### config.mk
export PLATFORM = asap7
export DESIGN_NAME = alarm_ctrl
export DESIGN_NICKNAME = d
export VERILOG_FILES = /design/src/rtl/clock_pkg.sv /design/src/rtl/bcd_time_valid.sv /design/src/rtl/alarm_ctrl.sv
export SDC_FILE = /design/constraint.sdc
export NUM_CORES = 1
export LEC_CHECK = 0
export BUFFER_PORTS_ARGS = -buffer_cell BUFx2_ASAP7_75t_R
export CAP_MARGIN = 30
export CORE_ASPECT_RATIO = 0.9
export CORE_MARGIN = 0.75
export CORE_UTILIZATION = 45
export CORNER = WC
export CTS_CLUSTER_DIAMETER = 20
export DETAILED_ROUTE_END_ITERATION = 8
export PLACE_DENSITY = 0.73
export SETUP_SLACK_MARGIN = 5.0
export SLEW_MARGIN = 20
export SYNTH_ARGS = -nofsm -noshare
export SYNTH_HDL_FRONTEND = slang
export SYNTH_SLANG_ARGS = --single-unit
### constraint.sdc
# times in ps, capacitances in fF
create_clock -name clk -period 540 [get_ports clk]
set_input_delay 162 -clock clk [delete_from_list [all_inputs] [get_ports clk]]
set_output_delay 162 -clock clk [all_outputs]
set_load 5 [all_outputs]
### src/rtl/clock_pkg.sv
// Shared types and BCD constants for the 12-hour clock family (hourclock, alarm_ctrl).
// No logic lives here; only the state enum and width/constant definitions.
package clock_pkg;

    localparam int BCD_W = 8;

    localparam logic [BCD_W-1:0] BCD_00 = 8'h00;
    localparam logic [BCD_W-1:0] BCD_12 = 8'h12;
    localparam logic [BCD_W-1:0] BCD_59 = 8'h59;

    typedef enum logic [1:0] {
        IDLE    = 2'd0,
        RINGING = 2'd1,
        SNOOZE  = 2'd2
    } alarm_state_t;

endpackage

### src/rtl/bcd_time_valid.sv
// Combinational check that a BCD hour is 01..12 and a BCD minute is 00..59.
// Zero latency; shared with any block that accepts a user-entered time.
module bcd_time_valid
    import clock_pkg::*;
(
    input  logic [BCD_W-1:0] hour_i,
    input  logic [BCD_W-1:0] min_i,
    output logic             valid_o
);

    logic hour_ok;
    logic min_ok;

    // The upper-range compares also bound the tens nibble, so only the units nibble needs its own check.
    assign hour_ok = (hour_i[3:0] <= 4'd9) && (hour_i != BCD_00) && (hour_i <= BCD_12);
    assign min_ok  = (min_i[3:0] <= 4'd9) && (min_i <= BCD_59);
    assign valid_o = hour_ok && min_ok;

endmodule

### src/rtl/alarm_ctrl.sv
// Alarm time register plus ring/snooze/stop FSM timed by the hourclock 1 Hz ena tick; all outputs registered.
// Snooze (SNOOZE state, snoozing, snooze_cnt) is only built when ALARM_SNOOZE_EN is defined.
module alarm_ctrl
    import clock_pkg::*;
#(
    parameter int RING_SECS   = 60,
    parameter int SNOOZE_SECS = 300,
    parameter int SNOOZE_MAX  = 3
) (
    input  logic             clk,
    input  logic             reset,
    input  logic             ena,
    input  logic [BCD_W-1:0] hour,
    input  logic [BCD_W-1:0] min,
    input  logic [BCD_W-1:0] sec,
    input  logic             pm,
    input  logic             arm,
    input  logic             set_we,
    input  logic [BCD_W-1:0] set_hour,
    input  logic [BCD_W-1:0] set_min,
    input  logic             set_pm,
    input  logic             snooze,
    input  logic             stop,
    output logic             ringing,
    output logic             snoozing,
    output logic             buzz,
    output logic [1:0]       snooze_cnt,
    output logic             set_err,
    output logic [BCD_W-1:0] al_hour,
    output logic [BCD_W-1:0] al_min,
    output logic             al_pm
);

    localparam int MAX_SECS = (RING_SECS > SNOOZE_SECS) ? RING_SECS : SNOOZE_SECS;
    localparam int CNT_W    = (MAX_SECS > 1) ? $clog2(MAX_SECS) : 1;
    localparam logic [CNT_W-1:0] RING_LAST = CNT_W'(RING_SECS - 1);

    alarm_state_t     state_q;
    logic [CNT_W-1:0] cnt_q;
    logic             prev_match_q;
    logic             ringing_q;
    logic             buzz_q;
    logic             set_err_q;
    logic [BCD_W-1:0] al_hour_q;
    logic [BCD_W-1:0] al_min_q;
    logic             al_pm_q;

    logic match;
    logic trigger;
    logic wr_valid;

    bcd_time_valid u_wr_chk (
        .hour_i  (set_hour),
        .min_i   (set_min),
        .valid_o (wr_valid)
    );

    // Edge-detect the match so a paused clock sitting on hh:mm:00 rings only once.
    assign match   = (hour == al_hour_q) && (min == al_min_q) && (sec == BCD_00) && (pm == al_pm_q);
    assign trigger = match & ~prev_match_q;

`ifdef ALARM_SNOOZE_EN
    localparam logic [CNT_W-1:0] SNOOZE_LAST = CNT_W'(SNOOZE_SECS - 1);
    logic       snoozing_q;
    logic [1:0] snooze_cnt_q;
`else
    logic unused_snooze;
    assign unused_snooze = snooze & (SNOOZE_MAX > 0);
`endif

    always_ff @(posedge clk or posedge reset) begin
        if (reset) begin
            state_q      <= IDLE;
            cnt_q        <= '0;
            prev_match_q <= 1'b1;
            ringing_q    <= 1'b0;
            buzz_q       <= 1'b0;
            set_err_q    <= 1'b0;
            al_hour_q    <= BCD_12;
            al_min_q     <= BCD_00;
            al_pm_q      <= 1'b0;
`ifdef ALARM_SNOOZE_EN
            snoozing_q   <= 1'b0;
            snooze_cnt_q <= 2'd0;
`endif
        end else begin
            prev_match_q <= match;
            set_err_q    <= set_we & ~wr_valid;
            if (set_we && wr_valid) begin
                al_hour_q <= set_hour;
                al_min_q  <= set_min;
                al_pm_q   <= set_pm;
            end

            if (!arm) begin
                state_q    <= IDLE;
                ringing_q  <= 1'b0;
                buzz_q     <= 1'b0;
`ifdef ALARM_SNOOZE_EN
                snoozing_q <= 1'b0;
`endif
            end else begin
                case (state_q)
                    IDLE: begin
                        if (trigger) begin
                            state_q      <= RINGING;
                            ringing_q    <= 1'b1;
                            buzz_q       <= 1'b1;
                            cnt_q        <= '0;
`ifdef ALARM_SNOOZE_EN
                            snooze_cnt_q <= 2'd0;
`endif
                        end
                    end
                    RINGING: begin
                        if (stop) begin
                            state_q   <= IDLE;
                            ringing_q <= 1'b0;
                            buzz_q    <= 1'b0;
`ifdef ALARM_SNOOZE_EN
                        end else if (snooze && (snooze_cnt_q < 2'(SNOOZE_MAX))) begin
                            state_q      <= SNOOZE;
                            ringing_q    <= 1'b0;
                            snoozing_q   <= 1'b1;
                            buzz_q       <= 1'b0;
                            cnt_q        <= '0;
                            snooze_cnt_q <= snooze_cnt_q + 2'd1;
`endif
                        end else if (ena) begin
                            if (cnt_q == RING_LAST) begin
                                state_q   <= IDLE;
                                ringing_q <= 1'b0;
                                buzz_q    <= 1'b0;
                            end else begin
                                cnt_q  <= cnt_q + 1'b1;
                                buzz_q <= ~buzz_q;
                            end
                        end
                    end
`ifdef ALARM_SNOOZE_EN
                    SNOOZE: begin
                        if (stop) begin
                            state_q    <= IDLE;
                            snoozing_q <= 1'b0;
                            buzz_q     <= 1'b0;
                        end else if (ena) begin
                            if (cnt_q == SNOOZE_LAST) begin
                                state_q    <= RINGING;
                                snoozing_q <= 1'b0;
                                ringing_q  <= 1'b1;
                                buzz_q     <= 1'b1;
                                cnt_q      <= '0;
                            end else begin
                                cnt_q <= cnt_q + 1'b1;
                            end
                        end
                    end
`endif
                    default: begin
                        state_q   <= IDLE;
                        ringing_q <= 1'b0;
                        buzz_q    <= 1'b0;
                    end
                endcase
            end
        end
    end

    assign ringing = ringing_q;
    assign buzz    = buzz_q;
    assign set_err = set_err_q;
    assign al_hour = al_hour_q;
    assign al_min  = al_min_q;
    assign al_pm   = al_pm_q;
`ifdef ALARM_SNOOZE_EN
    assign snoozing   = snoozing_q;
    assign snooze_cnt = snooze_cnt_q;
`else
    assign snoozing   = 1'b0;
    assign snooze_cnt = 2'd0;
`endif

endmodule

Yosys cells after proc, flatten, opt, wreduce, memory -nomap -nowiden
Cells that the tools add are included.
- register bits after elaboration: 32
- output and inout port bits: 23
- add/subtract/negate cells: 1
- order comparisons: 4
- equality and inequality tests: 12
- multiplexer cells: 22
- bitwise operators: 5
- reductions and logical operators: 15
- operator list (kind ; count):
    $mux W9 ; 4
    $pmux W9 S2 ; 1
    $eq A8 B8 Y1 ; 2
    $mux W2 ; 5
    $add A9 B1 Y9 const B ; 1
    $eq A9 B6 Y1 const B ; 1
    $mux W1 ; 9
    $le A4 B4 Y1 const B ; 2
    $le A8 B5 Y1 const B ; 1
    $le A8 B7 Y1 const B ; 1
    $logic_and A1 B1 Y1 ; 8
    $logic_not A8 Y1 ; 1
    $ne A2 B2 Y1 const B ; 4
    $ne A4 B4 Y1 const B ; 2
    $reduce_bool A8 Y1 ; 1
    $reduce_and A6 Y1 ; 1
    $pmux W1 S2 ; 2
    $pmux W2 S2 ; 1
    $ne A3 B3 Y1 const B ; 1
    $not A1 Y1 ; 3
    $reduce_and A3 Y1 ; 1
    $and A1 B1 Y1 ; 2
    $eq A2 B1 Y1 const B ; 1
    $logic_not A2 Y1 ; 1
    other kinds (3) ; 3

Longest topological paths before layout
Gate-level depths: netlist of the first run.
- depth after elaboration: 8
- gate-level depth with buffers: 6
- mapped depth without buffers: 6

Hierarchy
A second synthesis of the first run with hierarchy kept.
- cell total of the unflattened synthesis: 216
- area, all modules: 28.898 um^2
- modules (own cells, without submodules) (module ; instances ; cells an instance ; area each (um^2) ; seq. area each (um^2)):
    alarm_ctrl ; 1 ; 207 ; 27.892 ; 11.372
    bcd_time_valid ; 1 ; 9 ; 1.006 ; 0.000

Worst setup path after synthesis of the first run
Ideal clock, no wire load.
- path type: input port to flip-flop
- from: in set_hour[6]
- to: reg al_hour_q[0] (netlist: al_hour[0])
- setup time: 34.4 ps
- data arrival time: 453.3 ps
- setup slack: 52.3 ps
- stages: 6
- path buffers: 1
- cell sequence: OR4x1 > OR4x1 > AOI211x1 > BUFx6f > AO21x1 > OA21x2
- longest elaborated chain between the ends: 5
- ends and longest elaborated chain (element ; RTL line ; RTL):
    start: declaration ; alarm_ctrl.sv:19 ; input logic [BCD_W-1:0] set_hour,
    branches (longest 2 deep; another with $le A8 B5 Y1) ; n/a ;
    $logic_and A1 B1 Y1 (*) ; bcd_time_valid.sv:15 ; assign hour_ok = (hour_i[3:0] <= 4'd9) && (hour_i != BCD_00) && (hour_i <= BCD_12);
    $logic_and A1 B1 Y1 (*) ; bcd_time_valid.sv:17 ; assign valid_o = hour_ok && min_ok;
    $logic_and A1 B1 Y1 (*) ; alarm_ctrl.sv:89 ; if (set_we && wr_valid) begin
    end signal: assignment ; alarm_ctrl.sv:90 ; al_hour_q <= set_hour;
    end: declaration ; alarm_ctrl.sv:44 ; logic [BCD_W-1:0] al_hour_q;
Mark *: on every way between the ends.
A chain may end at the register's enable or synchronous reset.

Worst setup path in the final report of the first run
- from: reg ringing_q (netlist: ringing)
- to: out ringing
- RTL lines (element ; RTL line ; RTL):
    start: declaration ; alarm_ctrl.sv:41 ; logic ringing_q;
    start signal: assignment ; alarm_ctrl.sv:76 ; ringing_q <= 1'b0;
    start signal: assignment ; alarm_ctrl.sv:97 ; ringing_q <= 1'b0;
    start signal: assignment ; alarm_ctrl.sv:107 ; ringing_q <= 1'b1;
    end: declaration ; alarm_ctrl.sv:24 ; output logic ringing,
No word-level cell between the ends.

==> flow_metrics.tcl, run 1 <==
set metrics [dict create \
    regArea_um2 11.4 \
    wirelength_um 517 \
    drc_errors 0 \
    finalCriticalPeriod_ps 470 \
    dp.cells 337 \
    slew-limit-headroom_pct 55.8 \
    die_w_um 9.59 \
    drt-m2-wl_um 195 \
    crit_type "flop to primary output" \
    dr_wl_m3_um 240 \
    htree_num_levels 2 \
    place_area_um2 33.9 \
    die_y_um 8.79 \
    stdcell_area_um2 34.5 \
    vias_per_cell 6.12 \
    grt-ovfl-total 0 \
    clock_latency_ps 74 \
    endpoint "ringing" \
    fin_crit_sh_pct 87.0 \
    synth_cell_types 28 \
    clk_pin_slew_ps 41 \
    nFillCells 325 \
    yosys-top-cells-area "DFFASRHQNx1 (43%), AO21x1 (8.2%), OA21x2 (7.3%)" \
    status "finished, final reports clean" \
    hold_class "flop to flop" \
    maxCapViolations 0 \
    grt_pass1_vias 2152 \
    yosysTopAreaCellShare_pct 42.9 \
    fmaxAchievable_mhz 2130 \
    setup_violations 0 \
    p_leak_nw 347 \
    start_util_pct 47.0 \
    cts_sinks 30 \
    max_slew.worst_pin.slew_ps 142 \
    drtPass1Iterations 2 \
    gp_congestion 0.574 \
    crit_arrival_ps 308 \
    timing.hold.ws_ps 111 \
    postCtsHoldBufs 0 \
    antenna_cells 0 \
    synth_top_area_cell "DFFASRHQNx1" \
    r2r-start "cnt_q[0]" \
    wl_m4_um 45 \
    cp_max_fo 10 \
    groute.usage.overall_pct 8.18 \
    avgSynthCellArea_um2 0.139 \
    floorplan.die_area_um2 84.3 \
    num_rows 26 \
    synth_area_um2 26.5 \
    synth-seq-cells 30 \
    rrSetupSlack_ps 100 \
    ctsRootBufferMaster "BUFx2" \
    grt_max_degree 21 \
    grt_pass1_wl_um 869 \
    reg2reg_depth 6 \
    cp-start-kind "flop" \
    grt_setup_unrepaired "no" \
    finClkSkew_ps 7.51 \
    p_total_w 0.000111 \
    ir_drop_v 0.000875 \
    cts_tree "built" \
    place_hpwl_um 415 \
    cts.path.max_buffers 2 \
    finalSetupTns_ps 0 \
    synth_cells 191 \
    syn2layout_area_growth_pct 29.8 \
    drv_slew 0 \
    yosysWarnings 1 \
    rr_endpoint "cnt_q[8]" \
    powerDensity_mw_per_mm2 3220 \
    drt_iter0_markers 23 \
    final_hold_viol_count 0 \
    cts_buffers 5 \
    min_from "al_hour[6]" \
    ys_seq_area_share_pct 42.9 \
    startpoint "ringing" \
    core_region_area_um2 56.5 \
    portBuffers 67 \
    nNetsFinal 341 \
    pin_count 72 \
    via_count 2105 \
    multi_input_area_um2 12.9 \
    fin_cells 344 \
    crit_path_end_kind "primary output" \
    wl_per_cell_um 1.50 \
    cts_setup_buffers 0 \
    drive_gt1_share_pct 43.2 \
    cts_resized 0 \
    required_ps 378 \
    ant_nets 0 \
]
-- cell families after synthesis --
group	synth area share [%]
XOR/XNOR	10.3
buffers and inverters	8.35
flip-flops	42.9
AO/OA/AOI/OAI	22.3
other	0.330
AND/OR/NAND/NOR	15.9
-- flip-flops by register name, indices dropped and copies added, names as in the netlist --
name	cells
ringing	1
al_pm	1
set_err	1
al_min	8
cnt_q	9
buzz	1
prev_match_q	1
al_hour	8
-- cell type report --
cell class / instances / area share [%]
repair buffers: 69 / 14.8
tie cells: 33 / 4.19
multi-input cells: 116 / 37.3
clock buffers: 7 / 1.48
flip-flops and latches: 30 / 33.0
well taps: 52 / 4.40
inverters: 37 / 4.78
-- power by group --
group	leakage (nW)	switching (W)	total, W	internal [W]
clock	6.60	0.0000161	0.0000263	0.0000102
sequential	58.1	0.00000279	0.0000411	0.0000382
combinational	282	0.0000211	0.0000434	0.0000220
-- worst max-delay path, cell delays in order, from the launching register on --
cell and delay, ps:
DFFASRHQNx1 126, INVx2 51, BUFx2 57
-- per-stage QoR --
step | setup WS, ps | utilization [%]
floorplan | 52.3 | -
global placement | 31.9 | 60.1
detailed placement | 30.0 | 60.1
CTS | 67.2 | 61.0
global route | 54.5 | 61.0
finish | 70.0 | 61.0
-- worst min-delay path by stage --
| stage | to | cells past startpoint |
|---|---|---|
| after floorplan | cnt_q[8] | 2 |
| after global placement | al_hour[6] | 2 |
| after detailed placement | al_hour[6] | 2 |
| after CTS | al_hour[6] | 2 |
| after global routing | al_pm | 2 |
| final | al_hour[6] | 2 |
-- synthesized netlist by cell type --
cell / number
OR5x1: 1
INVx1: 36
OR3x1: 4
NOR2x1: 5
XOR2x2: 11
DFFASRHQNx1: 30
OR2x2: 1
XNOR2x2: 6
NAND2x2: 1
AO22x1: 5
OAI21x1: 1
AND3x1: 8
OA22x2: 2
AND5x2: 1
AND5x1: 2
AO221x1: 3
OA211x2: 1
TIEHIx1: 1
AND2x2: 6
OR4x1: 10
BUFx2: 4
AOI211x1: 1
TIELOx1: 1
BUFx6f: 2
OA21x2: 19
AO21x1: 25
AND4x1: 3
INVx2: 1
-- layout by cell type (no fill, tap or decap), types with 2 or more instances in the layout --
| cell | count |
|---|---|
| BUFx2 | 75 |
| INVx1 | 35 |
| DFFASRHQNx1 | 30 |
| TIEHIx1 | 30 |
| AO21x1 | 25 |
| OA21x2 | 19 |
| XOR2x2 | 11 |
| OR4x1 | 10 |
| AND3x1 | 8 |
| XNOR2x2 | 6 |
| AND2x2 | 6 |
| NOR2x1 | 5 |
| AO22x1 | 5 |
| OR3x1 | 4 |
| AND4x1 | 3 |
| AO221x1 | 3 |
| TIELOx1 | 3 |
| INVx2 | 2 |
| OA22x2 | 2 |
| AND5x1 | 2 |
-- per-layer routing --
| layer | part of all wire, % | track usage (%) | vias up |
|---|---|---|---|
| M6 | 0 | 0 | 0 |
| M7 | 0 | 0 | - |
| M3 | 46 | 15.3 | 140 |
| M5 | 7.0 | 4.50 | 0 |
| M2 | 38 | 17.6 | 1103 |
| M4 | 8.7 | 2.90 | 45 |
| M1 | - | - | 817 |
Note: power is estimated with default switching activity, not from simulation.
==> run 2, diff against run 1 <==
PLACE_DENSITY = 0.77   (was 0.73)
SLEW_MARGIN = unset   (was 20)
==> run 2 against run 1 <==
Die area stayed put. Highest routed layer unchanged. Routed wire length is 0.97% lower. Sequential power hardly changed.
==> flow_metrics.tcl, run 2 (synthesis results as in run 1) <==
set metrics [dict create \
    cts_tree "built" \
    required_ps 378 \
    max_flop_register "cnt_q" \
    crit_arrival_ps 308 \
    wl_per_cell_um 1.49 \
    drv_slew 0 \
    r2r-start "cnt_q[0]" \
    setup_violations 0 \
    drive_gt1_share_pct 43.0 \
    finClkSkew_ps 7.03 \
    die_w_um 9.59 \
    layout_common_cells "BUFx2 (74), INVx1 (35), DFFASRHQNx1 (30), TIEHIx1 (30), AO21x1 (25)" \
    ctsRootBufferMaster "BUFx2" \
    timing.hold.ws_ps 111 \
    num_rows 26 \
    clock_latency_ps 72 \
    p_leak_nw 346 \
    stdcell_area_um2 34.4 \
    drtPass1Iterations 4 \
    finalCriticalPeriod_ps 470 \
    cts_buffers 5 \
    regArea_um2 11.4 \
    floorplan.die_area_um2 84.3 \
    rr_endpoint "cnt_q[8]" \
    nNetsFinal 340 \
    drt_iter0_markers 35 \
    portBuffers 67 \
    start_util_pct 47.0 \
    drc_errors 0 \
    reg2reg_depth 6 \
    grt-ovfl-total 0 \
    nFillCells 337 \
    max_slew.worst_pin.slew_ps 207 \
    cts.path.max_buffers 2 \
    via_count 2157 \
    gp_congestion 0.557 \
    grt_setup_unrepaired "no" \
    crit_type "flop to primary output" \
    cp_max_fo 10 \
    final_hold_viol_count 0 \
    status "finished, final reports clean" \
    antenna_cells 0 \
    groute.usage.overall_pct 7.96 \
    powerDensity_mw_per_mm2 3210 \
    wirelength_um 512 \
    p_clk_share_pct 23.6 \
    core_region_area_um2 56.5 \
    fin_crit_sh_pct 87.1 \
    p_sw_share_pct 36.1 \
    multi_input_area_um2 12.9 \
    postCtsHoldBufs 0 \
    slew-limit-headroom_pct 35.2 \
    place_hpwl_um 409 \
    internal-power_w 0.0000703 \
    ant_nets 0 \
    grt_pass1_wl_um 855 \
    largest_reg_flops 9 \
    cp-start-kind "flop" \
    fmaxAchievable_mhz 2130 \
    finalSetupTns_ps 0 \
    grt_pass1_vias 2110 \
    p_comb_share_pct 39.2 \
    rrSetupSlack_ps 99 \
    crit_path_end_kind "primary output" \
    ir_drop_v 0.000881 \
    cts_setup_buffers 0 \
    whs_path_depth 2 \
    hold_class "flop to flop" \
    vias_per_cell 6.29 \
    pin_count 72 \
    min_to "al_hour[6]" \
    p_total_w 0.000111 \
    grt_max_degree 31 \
    cts_resized 0 \
    place_area_um2 33.9 \
    htree_num_levels 2 \
    min_from "al_hour[6]" \
    clk_pin_slew_ps 41 \
    seqPwrFrac_pct 37.2 \
    die_y_um 8.79 \
    maxCapViolations 0 \
    layout_commonest_cell "BUFx2" \
    cts_sinks 30 \
    syn2layout_area_growth_pct 29.6 \
    p_sw_w 0.0000399 \
]
## run 2: cell count changes in the layout (fill, tap and decap cells not counted)
| cell | change |
|---|---|
| BUFx2 | -1 |
## run 2: critical path, stage by stage, from the launching register on
cell and delay (ps):
DFFASRHQNx1 126, INVx2 52, BUFx2 57
## run 2: layout make-up
class | count | area share (%)
well taps | 52 | 4.41
inverters | 37 | 4.79
clock buffers | 7 | 1.48
repair buffers | 68 | 14.6
flip-flops and latches | 30 | 33.1
multi-input cells | 116 | 37.4
tie cells | 33 | 4.20
## run 2: per-stage QoR
step                instances  util (%)  worst slack, ps
global route              343      60.9             58.8
detailed placement        336      60.0             31.5
floorplan                 222         -             52.3
finish                    343      60.9             69.7
global placement          336      60.0             29.7
CTS                       343      60.9             67.7
## run 2: how the worst max path moves through the flow
stage / from / endpoint / slack (ps)
CTS: ringing / ringing / 68
floorplan: set_hour[6] / al_hour[0] / 52
global route: ringing / ringing / 59
finish: ringing / ringing / 70
detailed placement: min[6] / cnt_q[7] / 31
global placement: set_hour[6] / al_hour[1] / 30
## run 2: metal layers
| layer | routed length (µm) | track usage [%] | part of all wire [%] | vias up |
|---|---|---|---|---|
| M7 | 0 | 0 | 0 | - |
| M6 | 0 | 0 | 0 | 0 |
| M5 | 33 | 4.19 | 6.4 | 0 |
| M4 | 50 | 2.60 | 9.8 | 49 |
| M3 | 247 | 15.1 | 48 | 151 |
| M2 | 180 | 17.2 | 35 | 1142 |
| M1 | - | - | - | 815 |
## run 2: power groups by stage
stage / sequential, W / clock, W / combinational, W
3_3_place_gp: 0.0000420 / 0 / 0.0000431
5_1_grt: 0.0000414 / 0.0000286 / 0.0000455
6_report: 0.0000411 / 0.0000260 / 0.0000434
2_1_floorplan: 0.0000418 / 0 / 0.0000319
4_1_cts: 0.0000411 / 0.0000267 / 0.0000435
3_5_place_dp: 0.0000422 / 0 / 0.0000434
==> run 3, diff against run 2 <==
CORE_MARGIN = 3   (was 0.75)
CORE_UTILIZATION = 30   (was 45)
PLACE_DENSITY = 0.58   (was 0.77)
==> run 3 against run 2 <==
First-iteration DRC count is 26% higher. Critical path depth stayed put. Sequential power hardly changed. Cell area is 1.8% higher. Hold slack better by 1.0 ps. Count of clock-buffer cells in the layout stayed put. Cell count is 3.8% higher. Highest routed layer unchanged.
==> flow_metrics.tcl, run 3 (synthesis results as in run 1) <==
set metrics [dict create \
    finClkSkew_ps 8.54 \
    antenna_cells 0 \
    max_slew.worst_pin.slew_ps 219 \
    nNetsFinal 341 \
    clk_pin_slew_ps 46 \
    layout_commonest_cell "BUFx2" \
    grt_max_degree 31 \
    maxCapViolations 0 \
    vias_per_cell 5.84 \
    drc_errors 0 \
    slowest_delay_ps 128 \
    core_region_area_um2 85.4 \
    cts_setup_buffers 0 \
    min_to "al_hour[5]" \
    start_util_pct 31.1 \
    cp-start-kind "flop" \
    ir_drop_v 0.000924 \
    cts_tree "built" \
    pin_count 72 \
    die_y_um 14.9 \
    p_total_w 0.000121 \
    ctsRootBufferMaster "BUFx2" \
    place_hpwl_um 611 \
    syn2layout_area_growth_pct 31.9 \
    cts_resized 0 \
    grt_pass1_vias 2074 \
    portBuffers 67 \
    crit_path_end_kind "primary output" \
    drive_gt1_share_pct 43.2 \
    dp.cells 349 \
    dr_wl_m3_um 291 \
    wl_m4_um 144 \
    floorplan.die_area_um2 237 \
    reg2reg_depth 6 \
    rrSetupSlack_ps 100 \
    drv_slew 0 \
    p_clk_share_pct 29.9 \
    cts_buffers 5 \
    grt_pass1_wl_um 1090 \
    wl_per_cell_um 2.03 \
    p_sw_share_pct 34.1 \
    crit_type "flop to primary output" \
    num_rows 32 \
    layout_common_cells "BUFx2 (73), INVx1 (35), DFFASRHQNx1 (30), TIEHIx1 (30), AO21x1 (25)" \
    p_sw_w 0.0000413 \
    max_flop_register "cnt_q" \
    gp_congestion 0.517 \
    r2r-start "cnt_q[0]" \
    internal-power_w 0.0000796 \
    finalCriticalPeriod_ps 473 \
    rr_endpoint "cnt_q[8]" \
    crit_arrival_ps 311 \
    final_hold_viol_count 0 \
    via_count 2078 \
    powerDensity_mw_per_mm2 3460 \
    crit_path_top_delay_cell "DFFASRHQNx1" \
    crit_chain "INVx2 > BUFx2" \
    fin_cells 356 \
    required_ps 378 \
    slew-limit-headroom_pct 31.5 \
    htree_num_levels 2 \
    drt-m2-wl_um 221 \
    grt_setup_unrepaired "no" \
    setup_violations 0 \
    status "finished, final reports clean" \
    grt-ovfl-total 0 \
    largest_reg_flops 9 \
    die_w_um 15.9 \
    ant_nets 0 \
    seqPwrFrac_pct 34.0 \
    fin_crit_sh_pct 87.6 \
    whs_path_depth 2 \
    p_leak_nw 351 \
    timing.hold.ws_ps 112 \
    postCtsHoldBufs 0 \
    clock_latency_ps 74 \
    fmaxAchievable_mhz 2110 \
    drtPass1Iterations 4 \
    cts.path.max_buffers 2 \
    cts_sinks 30 \
    drt_iter0_markers 44 \
    wirelength_um 722 \
    cp_max_fo 10 \
    finalSetupTns_ps 0 \
    p_comb_share_pct 36.1 \
    groute.usage.overall_pct 3.67 \
    hold_class "flop to flop" \
    min_from "al_hour[5]" \
]
run 3: critical path: cells and delay by family, from the launching register on:
family / cells / cell delay, ps
DFF: 1 / 128
buffers and inverters: 2 / 109
run 3: metrics by stage:
step	setup slack (ps)	area, µm²	utilization (%)
after floorplan	52.3	27.9	-
after global placement	27.4	34.2	40.1
after detailed placement	25.1	34.2	40.1
after CTS	63.4	35.0	41.0
after global routing	49.3	35.0	41.0
final	66.8	35.0	41.0
run 3: power by group through the flow:
stage               Sequential [W]  Clock (W)  Combinational [W]
floorplan                0.0000418          0          0.0000319
global placement         0.0000422          0          0.0000441
detailed placement       0.0000423          0          0.0000442
CTS                      0.0000413  0.0000371          0.0000444
global route             0.0000415  0.0000393          0.0000463
finish                   0.0000412  0.0000362          0.0000438
run 3: worst max path at each step:
stage | from | end | slack (ps) | cells past startpoint
floorplan | set_hour[6] | al_hour[0] | 52 | 6
global placement | min[6] | cnt_q[5] | 27 | 7
detailed placement | min[6] | cnt_q[5] | 25 | 7
CTS | ringing | ringing | 63 | 2
global route | ringing | ringing | 49 | 2
finish | ringing | ringing | 67 | 2
run 3: cell type report:
cell class              count  area, µm²
clock buffers               7      0.773
fillers                   497       50.4
inverters                  37       1.65
multi-input cells         116       12.9
flip-flops and latches     30       11.4
well taps                  64       1.87
tie cells                  33       1.44
repair buffers             69       5.04
run 3: per-layer routing:
layer	global-route usage, %	part of all wire [%]	up-vias
M4	4.38	20	46
M2	5.88	31	1101
M7	0	0	-
M5	2.15	9.0	0
M6	0	0	0
M1	-	-	817
M3	6.07	40	114
